**src/rtl/dmem_arbiter_if.sv**
```systemverilog
// Bundle between the two data-memory requesters, the arbiter and the data_mem port.
// The slave modport is the arbiter's view; master is the environment driving requests and memory.
interface dmem_arbiter_if #(
    parameter int AddressWidth = 10
);
    logic                    p0_req_i;
    logic                    p0_we_i;
    logic [AddressWidth-1:0] p0_addr_i;
    logic [31:0]             p0_wdata_i;
    logic [2:0]              p0_funct3_i;
    logic                    p0_gnt_o;
    logic                    p0_rvalid_o;
    logic [31:0]             p0_rdata_o;

    logic                    p1_req_i;
    logic                    p1_we_i;
    logic [AddressWidth-1:0] p1_addr_i;
    logic [31:0]             p1_wdata_i;
    logic [2:0]              p1_funct3_i;
    logic                    p1_gnt_o;
    logic                    p1_rvalid_o;
    logic [31:0]             p1_rdata_o;

    logic                    mem_r_en_o;
    logic                    mem_wr_en_o;
    logic [AddressWidth-1:0] mem_addr_o;
    logic [31:0]             mem_wr_data_o;
    logic [2:0]              mem_funct3_o;
    logic [31:0]             mem_r_data_i;
    logic                    err_o;

    modport slave (
        input  p0_req_i, p0_we_i, p0_addr_i, p0_wdata_i, p0_funct3_i,
        output p0_gnt_o, p0_rvalid_o, p0_rdata_o,
        input  p1_req_i, p1_we_i, p1_addr_i, p1_wdata_i, p1_funct3_i,
        output p1_gnt_o, p1_rvalid_o, p1_rdata_o,
        output mem_r_en_o, mem_wr_en_o, mem_addr_o, mem_wr_data_o, mem_funct3_o,
        input  mem_r_data_i,
        output err_o
    );

    modport master (
        output p0_req_i, p0_we_i, p0_addr_i, p0_wdata_i, p0_funct3_i,
        input  p0_gnt_o, p0_rvalid_o, p0_rdata_o,
        output p1_req_i, p1_we_i, p1_addr_i, p1_wdata_i, p1_funct3_i,
        input  p1_gnt_o, p1_rvalid_o, p1_rdata_o,
        input  mem_r_en_o, mem_wr_en_o, mem_addr_o, mem_wr_data_o, mem_funct3_o,
        output mem_r_data_i,
        input  err_o
    );
endinterface

```
**src/rtl/dmem_arbiter.sv**
```systemverilog
// Two-port fixed-priority data_mem arbiter with anti-starvation for port 1; read data returns 1 cycle after grant.
// Backpressure: a requester holds its request until gnt; port 1 is forced through after MaxWait lost cycles.
module dmem_arbiter #(
    parameter int AddressWidth = 10,
    parameter int MaxWait      = 4
) (
    input  logic           clk_i,
    input  logic           rst_i,
    dmem_arbiter_if.slave  bus
);
    localparam logic [3:0] MAX_WAIT = 4'(MaxWait);

    logic [3:0]              wait_cnt;
    logic [31:0]             rdata_q;
    logic                    gnt0;
    logic                    gnt1;
    logic                    any_gnt;
    logic                    sel_we;
    logic [AddressWidth-1:0] sel_addr;
    logic [31:0]             sel_wdata;
    logic [2:0]              sel_funct3;
    logic                    legal_st;

    always_comb begin
        gnt1 = ~rst_i & bus.p1_req_i & (~bus.p0_req_i | (wait_cnt == MAX_WAIT));
        gnt0 = ~rst_i & bus.p0_req_i & ~gnt1;
        any_gnt = gnt0 | gnt1;

        // With no grant the mux rests on port 0.
        sel_we     = gnt1 ? bus.p1_we_i     : bus.p0_we_i;
        sel_addr   = gnt1 ? bus.p1_addr_i   : bus.p0_addr_i;
        sel_wdata  = gnt1 ? bus.p1_wdata_i  : bus.p0_wdata_i;
        sel_funct3 = gnt1 ? bus.p1_funct3_i : bus.p0_funct3_i;

        legal_st = (sel_funct3 == 3'b000) | (sel_funct3 == 3'b001) | (sel_funct3 == 3'b010);
    end

    assign bus.p0_gnt_o      = gnt0;
    assign bus.p1_gnt_o      = gnt1;
    assign bus.mem_r_en_o    = any_gnt & ~sel_we;
    assign bus.mem_wr_en_o   = any_gnt & sel_we & legal_st;
    assign bus.mem_addr_o    = sel_addr;
    assign bus.mem_wr_data_o = sel_wdata;
    assign bus.mem_funct3_o  = sel_funct3;
    assign bus.p0_rdata_o    = rdata_q;
    assign bus.p1_rdata_o    = rdata_q;

    always_ff @(posedge clk_i) begin
        if (rst_i) begin
            wait_cnt        <= 4'd0;
            rdata_q         <= 32'd0;
            bus.p0_rvalid_o <= 1'b0;
            bus.p1_rvalid_o <= 1'b0;
            bus.err_o       <= 1'b0;
        end else begin
            bus.p0_rvalid_o <= gnt0 & ~bus.p0_we_i;
            bus.p1_rvalid_o <= gnt1 & ~bus.p1_we_i;
            bus.err_o       <= any_gnt & sel_we & ~legal_st;
            if (bus.mem_r_en_o) begin
                rdata_q <= bus.mem_r_data_i;
            end
            if (gnt1) begin
                wait_cnt <= 4'd0;
            end else if (bus.p1_req_i && gnt0 && wait_cnt != MAX_WAIT) begin
                wait_cnt <= wait_cnt + 4'd1;
            end
        end
    end
endmodule

```
**src/flat_wrapper.sv**
```systemverilog
// flat-port wrapper written by rule: the top's interface ports become plain ports
module dmem_arbiter_flat 
#(
    parameter int AddressWidth = 10,
    parameter int MaxWait      = 4
)
  (clk_i, rst_i, bus_p0_req_i, bus_p0_we_i, bus_p0_addr_i, bus_p0_wdata_i, bus_p0_funct3_i, bus_p0_gnt_o, bus_p0_rvalid_o, bus_p0_rdata_o, bus_p1_req_i, bus_p1_we_i, bus_p1_addr_i, bus_p1_wdata_i, bus_p1_funct3_i, bus_p1_gnt_o, bus_p1_rvalid_o, bus_p1_rdata_o, bus_mem_r_en_o, bus_mem_wr_en_o, bus_mem_addr_o, bus_mem_wr_data_o, bus_mem_funct3_o, bus_mem_r_data_i, bus_err_o);
  dmem_arbiter_if #(.AddressWidth(AddressWidth)) bus_i ();
  input  logic clk_i;
  input  logic rst_i;
  input wire logic [$bits(bus_i.p0_req_i)-1:0] bus_p0_req_i;
  input wire logic [$bits(bus_i.p0_we_i)-1:0] bus_p0_we_i;
  input wire logic [$bits(bus_i.p0_addr_i)-1:0] bus_p0_addr_i;
  input wire logic [$bits(bus_i.p0_wdata_i)-1:0] bus_p0_wdata_i;
  input wire logic [$bits(bus_i.p0_funct3_i)-1:0] bus_p0_funct3_i;
  output wire logic [$bits(bus_i.p0_gnt_o)-1:0] bus_p0_gnt_o;
  output wire logic [$bits(bus_i.p0_rvalid_o)-1:0] bus_p0_rvalid_o;
  output wire logic [$bits(bus_i.p0_rdata_o)-1:0] bus_p0_rdata_o;
  input wire logic [$bits(bus_i.p1_req_i)-1:0] bus_p1_req_i;
  input wire logic [$bits(bus_i.p1_we_i)-1:0] bus_p1_we_i;
  input wire logic [$bits(bus_i.p1_addr_i)-1:0] bus_p1_addr_i;
  input wire logic [$bits(bus_i.p1_wdata_i)-1:0] bus_p1_wdata_i;
  input wire logic [$bits(bus_i.p1_funct3_i)-1:0] bus_p1_funct3_i;
  output wire logic [$bits(bus_i.p1_gnt_o)-1:0] bus_p1_gnt_o;
  output wire logic [$bits(bus_i.p1_rvalid_o)-1:0] bus_p1_rvalid_o;
  output wire logic [$bits(bus_i.p1_rdata_o)-1:0] bus_p1_rdata_o;
  output wire logic [$bits(bus_i.mem_r_en_o)-1:0] bus_mem_r_en_o;
  output wire logic [$bits(bus_i.mem_wr_en_o)-1:0] bus_mem_wr_en_o;
  output wire logic [$bits(bus_i.mem_addr_o)-1:0] bus_mem_addr_o;
  output wire logic [$bits(bus_i.mem_wr_data_o)-1:0] bus_mem_wr_data_o;
  output wire logic [$bits(bus_i.mem_funct3_o)-1:0] bus_mem_funct3_o;
  input wire logic [$bits(bus_i.mem_r_data_i)-1:0] bus_mem_r_data_i;
  output wire logic [$bits(bus_i.err_o)-1:0] bus_err_o;
  assign bus_i.p0_req_i = bus_p0_req_i;
  assign bus_i.p0_we_i = bus_p0_we_i;
  assign bus_i.p0_addr_i = bus_p0_addr_i;
  assign bus_i.p0_wdata_i = bus_p0_wdata_i;
  assign bus_i.p0_funct3_i = bus_p0_funct3_i;
  assign bus_p0_gnt_o = bus_i.p0_gnt_o;
  assign bus_p0_rvalid_o = bus_i.p0_rvalid_o;
  assign bus_p0_rdata_o = bus_i.p0_rdata_o;
  assign bus_i.p1_req_i = bus_p1_req_i;
  assign bus_i.p1_we_i = bus_p1_we_i;
  assign bus_i.p1_addr_i = bus_p1_addr_i;
  assign bus_i.p1_wdata_i = bus_p1_wdata_i;
  assign bus_i.p1_funct3_i = bus_p1_funct3_i;
  assign bus_p1_gnt_o = bus_i.p1_gnt_o;
  assign bus_p1_rvalid_o = bus_i.p1_rvalid_o;
  assign bus_p1_rdata_o = bus_i.p1_rdata_o;
  assign bus_mem_r_en_o = bus_i.mem_r_en_o;
  assign bus_mem_wr_en_o = bus_i.mem_wr_en_o;
  assign bus_mem_addr_o = bus_i.mem_addr_o;
  assign bus_mem_wr_data_o = bus_i.mem_wr_data_o;
  assign bus_mem_funct3_o = bus_i.mem_funct3_o;
  assign bus_i.mem_r_data_i = bus_mem_r_data_i;
  assign bus_err_o = bus_i.err_o;
  dmem_arbiter #(.AddressWidth(AddressWidth), .MaxWait(MaxWait)) u_core (.clk_i(clk_i), .rst_i(rst_i), .bus(bus_i));
endmodule
```
**config.mk**
```make
export PLATFORM = asap7
export DESIGN_NAME = dmem_arbiter_flat
export DESIGN_NICKNAME = d
export VERILOG_FILES = /design/src/rtl/dmem_arbiter_if.sv /design/src/rtl/dmem_arbiter.sv /design/src/flat_wrapper.sv
export SDC_FILE = /design/constraint.sdc
export NUM_CORES = 1
export LEC_CHECK = 0
export BUFFER_PORTS_ARGS = -buffer_cell BUFx2_ASAP7_75t_R
export CORE_ASPECT_RATIO = 1.4
export CORE_MARGIN = 1
export CORE_UTILIZATION = 46
export CORNER = TC
export CTS_BUF_LIST = BUFx8_ASAP7_75t_R
export DETAILED_ROUTE_END_ITERATION = 10
export GPL_TIMING_DRIVEN = 0
export PLACE_DENSITY = 0.9
export SETUP_SLACK_MARGIN = 50.0
export SLEW_MARGIN = 20
export SYNTH_ARGS = -nofsm -noshare
export SYNTH_HDL_FRONTEND = slang
export SYNTH_SLANG_ARGS = --single-unit
```
**constraint.sdc**
```tcl
# times in ps, capacitances in fF
create_clock -name clk_i -period 675 [get_ports clk_i]
set_input_delay 67.5 -clock clk_i [delete_from_list [all_inputs] [get_ports clk_i]]
set_output_delay 67.5 -clock clk_i [all_outputs]
set_load 3 [all_outputs]
```
== Yosys cells after proc, flatten, opt, wreduce, memory -nomap -nowiden ==
Cells that the tools add are included.
Widths: inputs -> output; s select.

* Register bits: 39
* Bits in latches: 0
* Memory bits (writable): 0
* Memory bits (read-only): 0
* Bits of input ports: 128
* Output and inout port bits: 116
* Word-level logic and storage cells: 39
* Memories kept: 0

* $add $sub $neg: 1
* Multipliers: 0
* Divide/modulo/power cells: 0
* Magnitude comparators: 0
* Equality and inequality tests: 4
* Shift-type cells: 0
* Muxes and demuxes: 4
* Bitwise logic cells: 21
* Reductions and logical operators: 4

{| class="wikitable"
|+ Operator list
! operator !! count
|-
| $mux 32 || 1
|-
| $and 1x1->1 || 10
|-
| $mux 10 || 1
|-
| $not 1->1 || 7
|-
| $add 4x1->4 const B || 1
|-
| $eq 4x3->1 const B || 1
|-
| $ne 4x3->1 const B || 1
|-
| $or 1x1->1 || 4
|-
| $eq 3x1->1 const B || 1
|-
| $eq 3x2->1 const B || 1
|-
| $logic_not 3->1 || 1
|-
| $mux 3 || 1
|-
| $logic_and 1x1->1 || 2
|-
| $reduce_or 2->1 || 1
|-
| $mux 1 || 1
|}

== Longest topological paths before layout ==
Gate-level depths: netlist (run 1).

* Word-level depth: 9
* Mapped depth: 7
* Mapped depth without buffers: 4

== Least setup slack after synthesis (run 1) ==
Ideal clock, no wire load.

* Path type: input port to output port
* Start: input bus_p0_req_i
* End: output bus_mem_wr_en_o
* Data arrival time: 253.3 ps
* Required time: 607.5 ps
* Path slack: 354.2 ps
* Cell stages on the path: 7
* Cell sequence: BUFx2 -> INVx1 -> AO31x2 -> BUFx2 -> BUFx3 -> AOI221x1 -> OA211x2

* Longest elaborated chain between the ends: 8
* Elaborated cells on any way between the ends: 16
* Classes of those cells: 2 x eq/ne; 2 x mux; 11 x bitwise; 1 x reduce/logical

{| class="wikitable"
|+ RTL lines
! element !! RTL line !! text
|-
| start, declared || flat_wrapper.sv:11 || <nowiki>input wire logic [$bits(bus_i.p0_req_i)-1:0] bus_p0_req_i;</nowiki>
|-
| $not 1->1 || dmem_arbiter.sv:25 || <nowiki>gnt1 = ~rst_i & bus.p1_req_i & (~bus.p0_req_i | (wait_cnt == MAX_WAIT));</nowiki>
|-
| $or 1x1->1 || dmem_arbiter.sv:25 ||
|-
| $and 1x1->1 || dmem_arbiter.sv:25 ||
|-
| $mux 3 or $not 1->1 (tied branches) || dmem_arbiter.sv:33, dmem_arbiter.sv:26 ||
|-
| $eq 3x1->1, or another cell as far along || dmem_arbiter.sv:35 || <nowiki>legal_st = (sel_funct3 == 3'b000) | (sel_funct3 == 3'b001) | (sel_funct3 == 3'b010);</nowiki>
|-
| $or 1x1->1 (on tied branches) || dmem_arbiter.sv:35, dmem_arbiter.sv:27 ||
|-
| $or 1x1->1 or $and 1x1->1 (tied branches) || dmem_arbiter.sv:35, dmem_arbiter.sv:41 ||
|-
| $and 1x1->1 * || dmem_arbiter.sv:41 || <nowiki>assign bus.mem_wr_en_o = any_gnt & sel_we & legal_st;</nowiki>
|-
| end, declared || flat_wrapper.sv:28 || <nowiki>output wire logic [$bits(bus_i.mem_wr_en_o)-1:0] bus_mem_wr_en_o;</nowiki>
|}

Every way passes the cells marked *; elsewhere a longest branch is shown, timed or not.

== Final worst setup path (run 1) ==
* Start: register u_core.wait_cnt[0]
* End: output bus_mem_wr_data_o[16]

* Longest elaborated chain between the ends: 4

{| class="wikitable"
|+ RTL lines
! element !! RTL line !! text
|-
| start, declared || dmem_arbiter.sv:13 || <nowiki>logic [3:0] wait_cnt;</nowiki>
|-
| start signal, assigned || dmem_arbiter.sv:65 || <nowiki>wait_cnt <= wait_cnt + 4'd1;</nowiki>
|-
| $eq 4x3->1 || dmem_arbiter.sv:25 ||
|-
| $or 1x1->1 || dmem_arbiter.sv:25 ||
|-
| $and 1x1->1 || dmem_arbiter.sv:25 ||
|-
| $mux 32 || dmem_arbiter.sv:32 || <nowiki>sel_wdata = gnt1 ? bus.p1_wdata_i : bus.p0_wdata_i;</nowiki>
|-
| end, declared || flat_wrapper.sv:30 || <nowiki>output wire logic [$bits(bus_i.mem_wr_data_o)-1:0] bus_mem_wr_data_o;</nowiki>
|}

No other way between the ends.

==> results of run 1 <==
## synth_stat cells (all sizes together)
cell type,instances,area share
NOR2,2,0.0046
AND3,50,0.11
NAND2,3,0.0068
AO31,1,0.0061
AOI21,1,0.0030
AO32,35,0.11
XNOR2,1,0.0042
AND4,4,0.011
OR5,1,0.0030
NAND3,1,0.0042
AND2,6,0.014
OAI21,2,0.0061
AOI221,1,0.0053
BUF,70,0.14
INV,45,0.053
AND5,1,0.0030
DFFHQN,39,0.30
AO21,47,0.11
AO221,1,0.0038
OA211,34,0.10
## metal layers
metal  GRT usage  share of wire  routed length (µm)
M2         0.246           0.33                 426
M3         0.244           0.45                 593
M4        0.0730           0.17                 220
M5        0.0443          0.052                  68
M6             0              0                   0
M7             0              0                   0
## power by group
part / leakage, nW / total (mW) / switching (mW) / internal, mW
Combinational: 46.0 / 0.0765 / 0.0383 / 0.0381
Clock: 1.37 / 0.0505 / 0.0239 / 0.0266
Sequential: 8.72 / 0.0750 / 0.00131 / 0.0737
## worst register-to-register path, stage by stage (launching register included)
cell and delay [ps]:
DFFHQNx1 71, AND2x2 36, AO31x2 24, BUFx2 31, NAND2x1 31, BUFx2 37, AO32x2 32
## sequential cells by signal, summed over array words and instances (netlist names)
register                cells
u_core.bus.p1_rvalid_o      1
u_core.bus.p0_rvalid_o      1
u_core.bus.p0_rdata_o      32
u_core.wait_cnt             4
u_core.bus.err_o            1
## path summary, 6_finish.rpt
kind	startpoint	end	slack [ps]	cells after the start
max	u_core.wait_cnt[0]	bus_mem_wr_data_o[16]	280	7
min	bus_mem_r_data_i[13]	u_core.bus.p0_rdata_o[13]	42	2
max reg2reg	u_core.wait_cnt[0]	u_core.bus.p0_rdata_o[17]	402	6
min reg2reg	u_core.wait_cnt[2]	u_core.wait_cnt[2]	77	2
## per-stage QoR
step	area, µm²	hold slack (ps)	cells	setup slack [ps]	total power, mW
finish	59.3	42.2	671	280	0.202
global route	59.3	40.1	671	267	0.208
CTS	59.3	41.8	671	278	0.203
detailed placement	58.2	76.2	664	321	0.154
global placement	58.2	75.3	664	323	0.153
floorplan	38.4	72.8	345	354	0.122
## cell type report
cell class	instances	area [µm²]	area share
Buffer	70	5.41	0.0913
Clock buffer	5	0.875	0.0148
Clock inverter	2	0.160	0.00271
Inverter	45	2.03	0.0342
Multi-Input combinational cell	191	19.6	0.330
Sequential cell	39	11.4	0.192
Tap cell	78	2.27	0.0384
Timing Repair Buffer	241	17.6	0.297
## kinds of logic after synthesis
family	Yosys count	share of synthesized area
AO/OA/AOI/OAI	122	0.345
XOR/XNOR	1	0.00418
flip-flops	39	0.296
AND/OR/NAND/NOR	68	0.161
buffers and inverters	115	0.194
==> run_results.csv, run 1 <==
group,metric,value,unit
run_status,outcome,"finished, final reports clean",
placed_design,dp_hpwl,1110,µm
clock_network,clockBufferDepth,2,
placed_design,portBuffers,241,
timing,finalHoldViolations,0,
routing,route.detailed.wl_per_inst,1.95,µm
final_layout,layout_common_cells,"BUFx2, AND3x1, AO21x1",
timing,final.setup.tns,0,ps
logic_synthesis,ys_types,25,
timing,worstMarginPinSlew,55.7,ps
critical_path,path_buf_inv,3,
clock_network,clkTransAtPathRegs,16,ps
critical_path,slowest_stage,"DFFHQNx1",
placed_design,place_congestion,0.592,
global_route,grt_overflow,0,
critical_path,crit_chain,"AND2x2 > AO31x2 > NAND2x1 > BUFx2 > BUFx2 > AO21x1 > BUFx2",
timing,setup_viol,0,
floorplan,die_y,12.8,µm
critical_path,cp-end-kind,"output port",
timing,fin_crit,395,ps
routing,drc,0,
clock_network,post_cts_resized,0,
final_layout,final_common_cell,"BUFx2",
critical_path,cp.arrival,327,ps
floorplan,rows,39,
routing,ant_nets,0,
routing,drt_pass1_iterations,4,
final_layout,fillCellCount,460,
timing,relSlewSlack,0.826,
logic_synthesis,synthCells,345,
clock_network,postCtsHoldBufs,0,
final_layout,num_antenna_cells,0,
clock_network,clk_latency,48,ps
global_route,grtUsageTotal,0.124,
logic_synthesis,syn_area,38.4,µm²
floorplan,coreArea,80.7,µm²
critical_path,cp_top_family,"buffers and inverters",
logic_synthesis,synth_seq_cells,39,
timing,rsz0062_at_grt,"no",
timing,max_freq,2530,MHz
hold_path,hp-class,"in2reg",
floorplan,die-area,124,µm²
final_layout,nets,721,
global_route,grt_pass1_vias,4190,
global_route,grt_pass1_wl,2030,µm
power_and_ir_drop,power_density,3410,mW/mm²
critical_path,worstPathRequired,608,ps
clock_network,cts-root-buf,"BUFx8",
critical_path,cp_max_fo,10,
routing,drt-total-wl,1310,µm
critical_path,cpMostUsedCell,"BUFx2",
logic_synthesis,avgSynthCellArea,0.111,µm²
clock_network,cts_sinks,39,
final_layout,areaGrowthSynthToFinish,54.4,%
global_route,grt_max_degree,13,
flow_run,cap_violations,0,
floorplan,fp.dieW,9.72,µm
critical_path,worstSetupStartpointType,"flip-flop",
routing,drtIter0Drc,144,
clock_network,postCtsSetupBuffers,0,
logic_synthesis,syn-num-nets,473,
timing,drv_slew,0,
logic_synthesis,ys_warn_count,1,
floorplan,initial_utilization,0.475,
timing,finalCritPeriodShare,0.585,
floorplan,io_pins,244,
clock_network,htree_num_levels,2,
timing,fin_skew,2.19,ps
power_and_ir_drop,ir_drop,1.41,mV
critical_path,crit_type,"reg2out",
logic_synthesis,yosysSeqAreaShare,0.296,
power_and_ir_drop,p_leak,56.1,nW
clock_network,tritoncts,"built",
final_layout,drive_above_1_share,0.629,
routing,vias,4458,
final_layout,post-route-util,0.734,
critical_path,crit_path_max_incr_delay,71,ps
clock_network,cts_inserted_buffers,5,
routing,vias_per_cell,6.64,
(Power assumes the default switching activity.)
==> run 2: changes to the inputs <==
- ABC_AREA: default -> 1
- CORE_UTILIZATION: 46 -> 40
- PLACE_DENSITY: 0.9 -> 0.8
- clock period: 675 -> 320 ps (I/O delays scaled with it)
==> run_results.csv, run 2 <==
group,metric,value,unit
run_status,outcome,"finished, final reports clean",
flow_run,cap_violations,0,
logic_synthesis,syn_area,43.9,µm²
logic_synthesis,ys_warn_count,1,
timing,fin_crit,311,ps
logic_synthesis,synth-compound-area-share,0.209,
power_and_ir_drop,p_leak,69.2,nW
power_and_ir_drop,ir_drop,2.39,mV
hold_path,hp-class,"in2reg",
routing,vias,4438,
timing,worstMarginPinSlew,62.4,ps
routing,drc,0,
critical_path,cp_top_family,"buffers and inverters",
logic_synthesis,synthTopCellsByCount,"NAND2x1, INVx1, BUFx2",
clock_network,clkTransAtPathRegs,18,ps
timing,fin_skew,1.98,ps
final_layout,drive_above_1_share,0.589,
logic_synthesis,synth_top_area_cell,"DFFHQNx1",
timing,final.setup.tns,0,ps
critical_path,worstPathRequired,288,ps
logic_synthesis,synth_seq_cells,39,
routing,ant_nets,0,
logic_synthesis,synthCells,418,
logic_synthesis,synthAdderAreaFrac,0,
clock_network,cts-root-buf,"BUFx8",
logic_synthesis,synth_comb_area_leader,"simple AND/OR/NAND/NOR gates",
logic_synthesis,synth.most_common_cell,"NAND2x1",
placed_design,portBuffers,242,
floorplan,io_pins,244,
final_layout,final_common_cell,"BUFx2",
global_route,grt_max_degree,14,
logic_synthesis,synth_area_leaders,"DFFHQNx1, NAND2x1, OAI21x1",
floorplan,coreArea,107,µm²
clock_network,htree_num_levels,2,
logic_synthesis,synth-async-reset-ratio,0,
final_layout,areaGrowthSynthToFinish,63.7,%
routing,route.detailed.wl_per_inst,1.69,µm
critical_path,cp_max_fo,10,
final_layout,num_antenna_cells,0,
final_layout,largest_reg_flops,32,
critical_path,slowest_stage,"DFFHQNx1",
floorplan,die-area,156,µm²
final_layout,nets,830,
placed_design,dp_hpwl,1120,µm
logic_synthesis,ys_types,21,
critical_path,cp.arrival,279,ps
timing,relSlewSlack,0.805,
critical_path,cp-end-kind,"output port",
timing,finalHoldViolations,0,
timing,setup_viol,0,
critical_path,crit_chain,"BUFx3 > NOR2x1 > AOI21x1 > NOR2x2 > INVx4 > BUFx6f > AO21x2 > BUFx2",
logic_synthesis,yosysSeqAreaShare,0.259,
clock_network,cts_inserted_buffers,5,
floorplan,initial_utilization,0.411,
global_route,grt_pass1_wl,2090,µm
clock_network,tritoncts,"built",
logic_synthesis,yosys.area_share.simple,0.359,
placed_design,place_congestion,0.589,
floorplan,rows,45,
critical_path,crit_path_max_incr_delay,58,ps
floorplan,die_y,14.4,µm
floorplan,fp.dieW,10.9,µm
critical_path,crit_type,"reg2out",
clock_network,cts_sinks,39,
logic_synthesis,synth_xor_area_frac,0.00730,
timing,rsz0062_at_grt,"yes",
logic_synthesis,synthFlopType,"DFFHQNx1",
global_route,grt_pass1_vias,4473,
critical_path,worstSetupStartpointType,"flip-flop",
logic_synthesis,avgSynthCellArea,0.105,µm²
critical_path,path_buf_inv,4,
clock_network,clockBufferDepth,2,
timing,drv_slew,0,
routing,drt-total-wl,1340,µm
logic_synthesis,yosysTopAreaCellShare,0.259,
global_route,grtUsageTotal,0.102,
timing,max_freq,3220,MHz
routing,vias_per_cell,5.60,
logic_synthesis,syn-num-nets,546,
routing,drtIter0Drc,38,
power_and_ir_drop,power_density,6920,mW/mm²
final_layout,layout_common_cells,"BUFx2, NAND2x1, INVx1",
timing,layout_setup_ws,9.30,ps
clock_network,clk_latency,48,ps
timing,finalCritPeriodShare,0.971,
routing,drt_pass1_iterations,2,
placed_design,preCtsSetupSlack,8.81,ps
global_route,grt_overflow,0,
-- run 2: changes by cell type in the layout (fill, tap and decap cells not counted), moves of 10 or more --
| cell | previous run | this run |
|---|---|---|
| NAND2x2 | 0 | 15 |
| OAI21x1 | 2 | 41 |
| AO32x1 | 25 | 0 |
| NOR2x1 | 2 | 39 |
| BUFx3 | 1 | 33 |
| AO21x2 | 0 | 40 |
| AO21x1 | 47 | 5 |
| AO32x2 | 10 | 0 |
| NAND2x1 | 3 | 61 |
| BUFx2 | 306 | 280 |
| BUFx6f | 4 | 19 |
| OA211x2 | 34 | 0 |
-- run 2: cell families after synthesis --
| logic type | after synthesis |
|---|---|
| AOI/OAI and AO/OA | 90 |
| buffers and inverters | 114 |
| and+or+nand+nor | 173 |
| DFF | 39 |
| xor gates and xnor gates | 2 |
-- run 2: path summary, 6_finish.rpt --
check                       startpoint                         to  slack (ps)  depth (start not counted)
min reg2reg  u_core.bus.p0_rdata_o[24]  u_core.bus.p0_rdata_o[24]          67                          3
max reg2reg         u_core.wait_cnt[2]   u_core.bus.p0_rdata_o[1]          43                         10
min                bus_mem_r_data_i[0]   u_core.bus.p0_rdata_o[0]         0.9                          3
max                 u_core.wait_cnt[2]       bus_mem_wr_data_o[5]           9                          8
-- run 2: cell type report --
cell class,count,area (µm²)
sequential,39,11.4
tap,90,2.62
clock inverter,2,0.190
fill,587,35.0
multi-input combinational,265,26.8
inverter,53,2.41
buffer,61,5.66
timing repair buffer,277,21.8
clock buffer,6,1.05
-- run 2: report_power, final --
group | switching (mW) | total [mW] | internal [mW] | leakage [nW]
Combinational | 0.108 | 0.211 | 0.104 | 58.8
Clock | 0.0546 | 0.122 | 0.0673 | 1.66
Sequential | 0.00680 | 0.164 | 0.158 | 8.74
Total | 0.169 | 0.497 | 0.328 | 69.2
-- run 2: worst reg2reg max path: stages (launching register included) --
cell	delay, ps
DFFHQNx1	58
BUFx3	23
NOR2x1	12
AOI21x1	27
BUFx3	29
OAI21x1	12
BUFx3	21
NAND2x2	30
BUFx6f	30
OAI21x1	12
NAND2x1	15
-- run 2: through the flow --
stage / std cells / utilization / area (µm²) / total power, mW / hold WS (ps)
6_report: 793 / 0.672 / 71.9 / 0.497 / 0.949
3_3_place_gp: 750 / 0.617 / 66.0 / 0.361 / 53.7
3_5_place_dp: 750 / 0.617 / 66.0 / 0.363 / 54.0
2_1_floorplan: 418 / - / 45.7 / 0.289 / 33.6
4_1_cts: 782 / 0.657 / 70.3 / 0.494 / 1.36
5_1_grt: 793 / 0.672 / 71.9 / 0.513 / -0.329
-- run 2: what timing repair did --
action / 4_1_cts / 5_1_grt
gates cloned: 3 / 2
setup buffers: 21 / 8
gates resized for setup: 32 / 12
endpoints found under the setup margin: 79 / 79
endpoints found under the hold margin: 0 / 1
pin swaps: 23 / 8
hold buffers: 0 / 1
-- run 2: layer usage --
metal / vias up / GRT usage / routed length, µm
M7: - / 0 / 0
M6: 0 / 0 / 0
M5: 2 / 0.0438 / 84
M4: 93 / 0.0505 / 186
M3: 299 / 0.200 / 617
M2: 2195 / 0.202 / 450
M1: 1849 / - / -
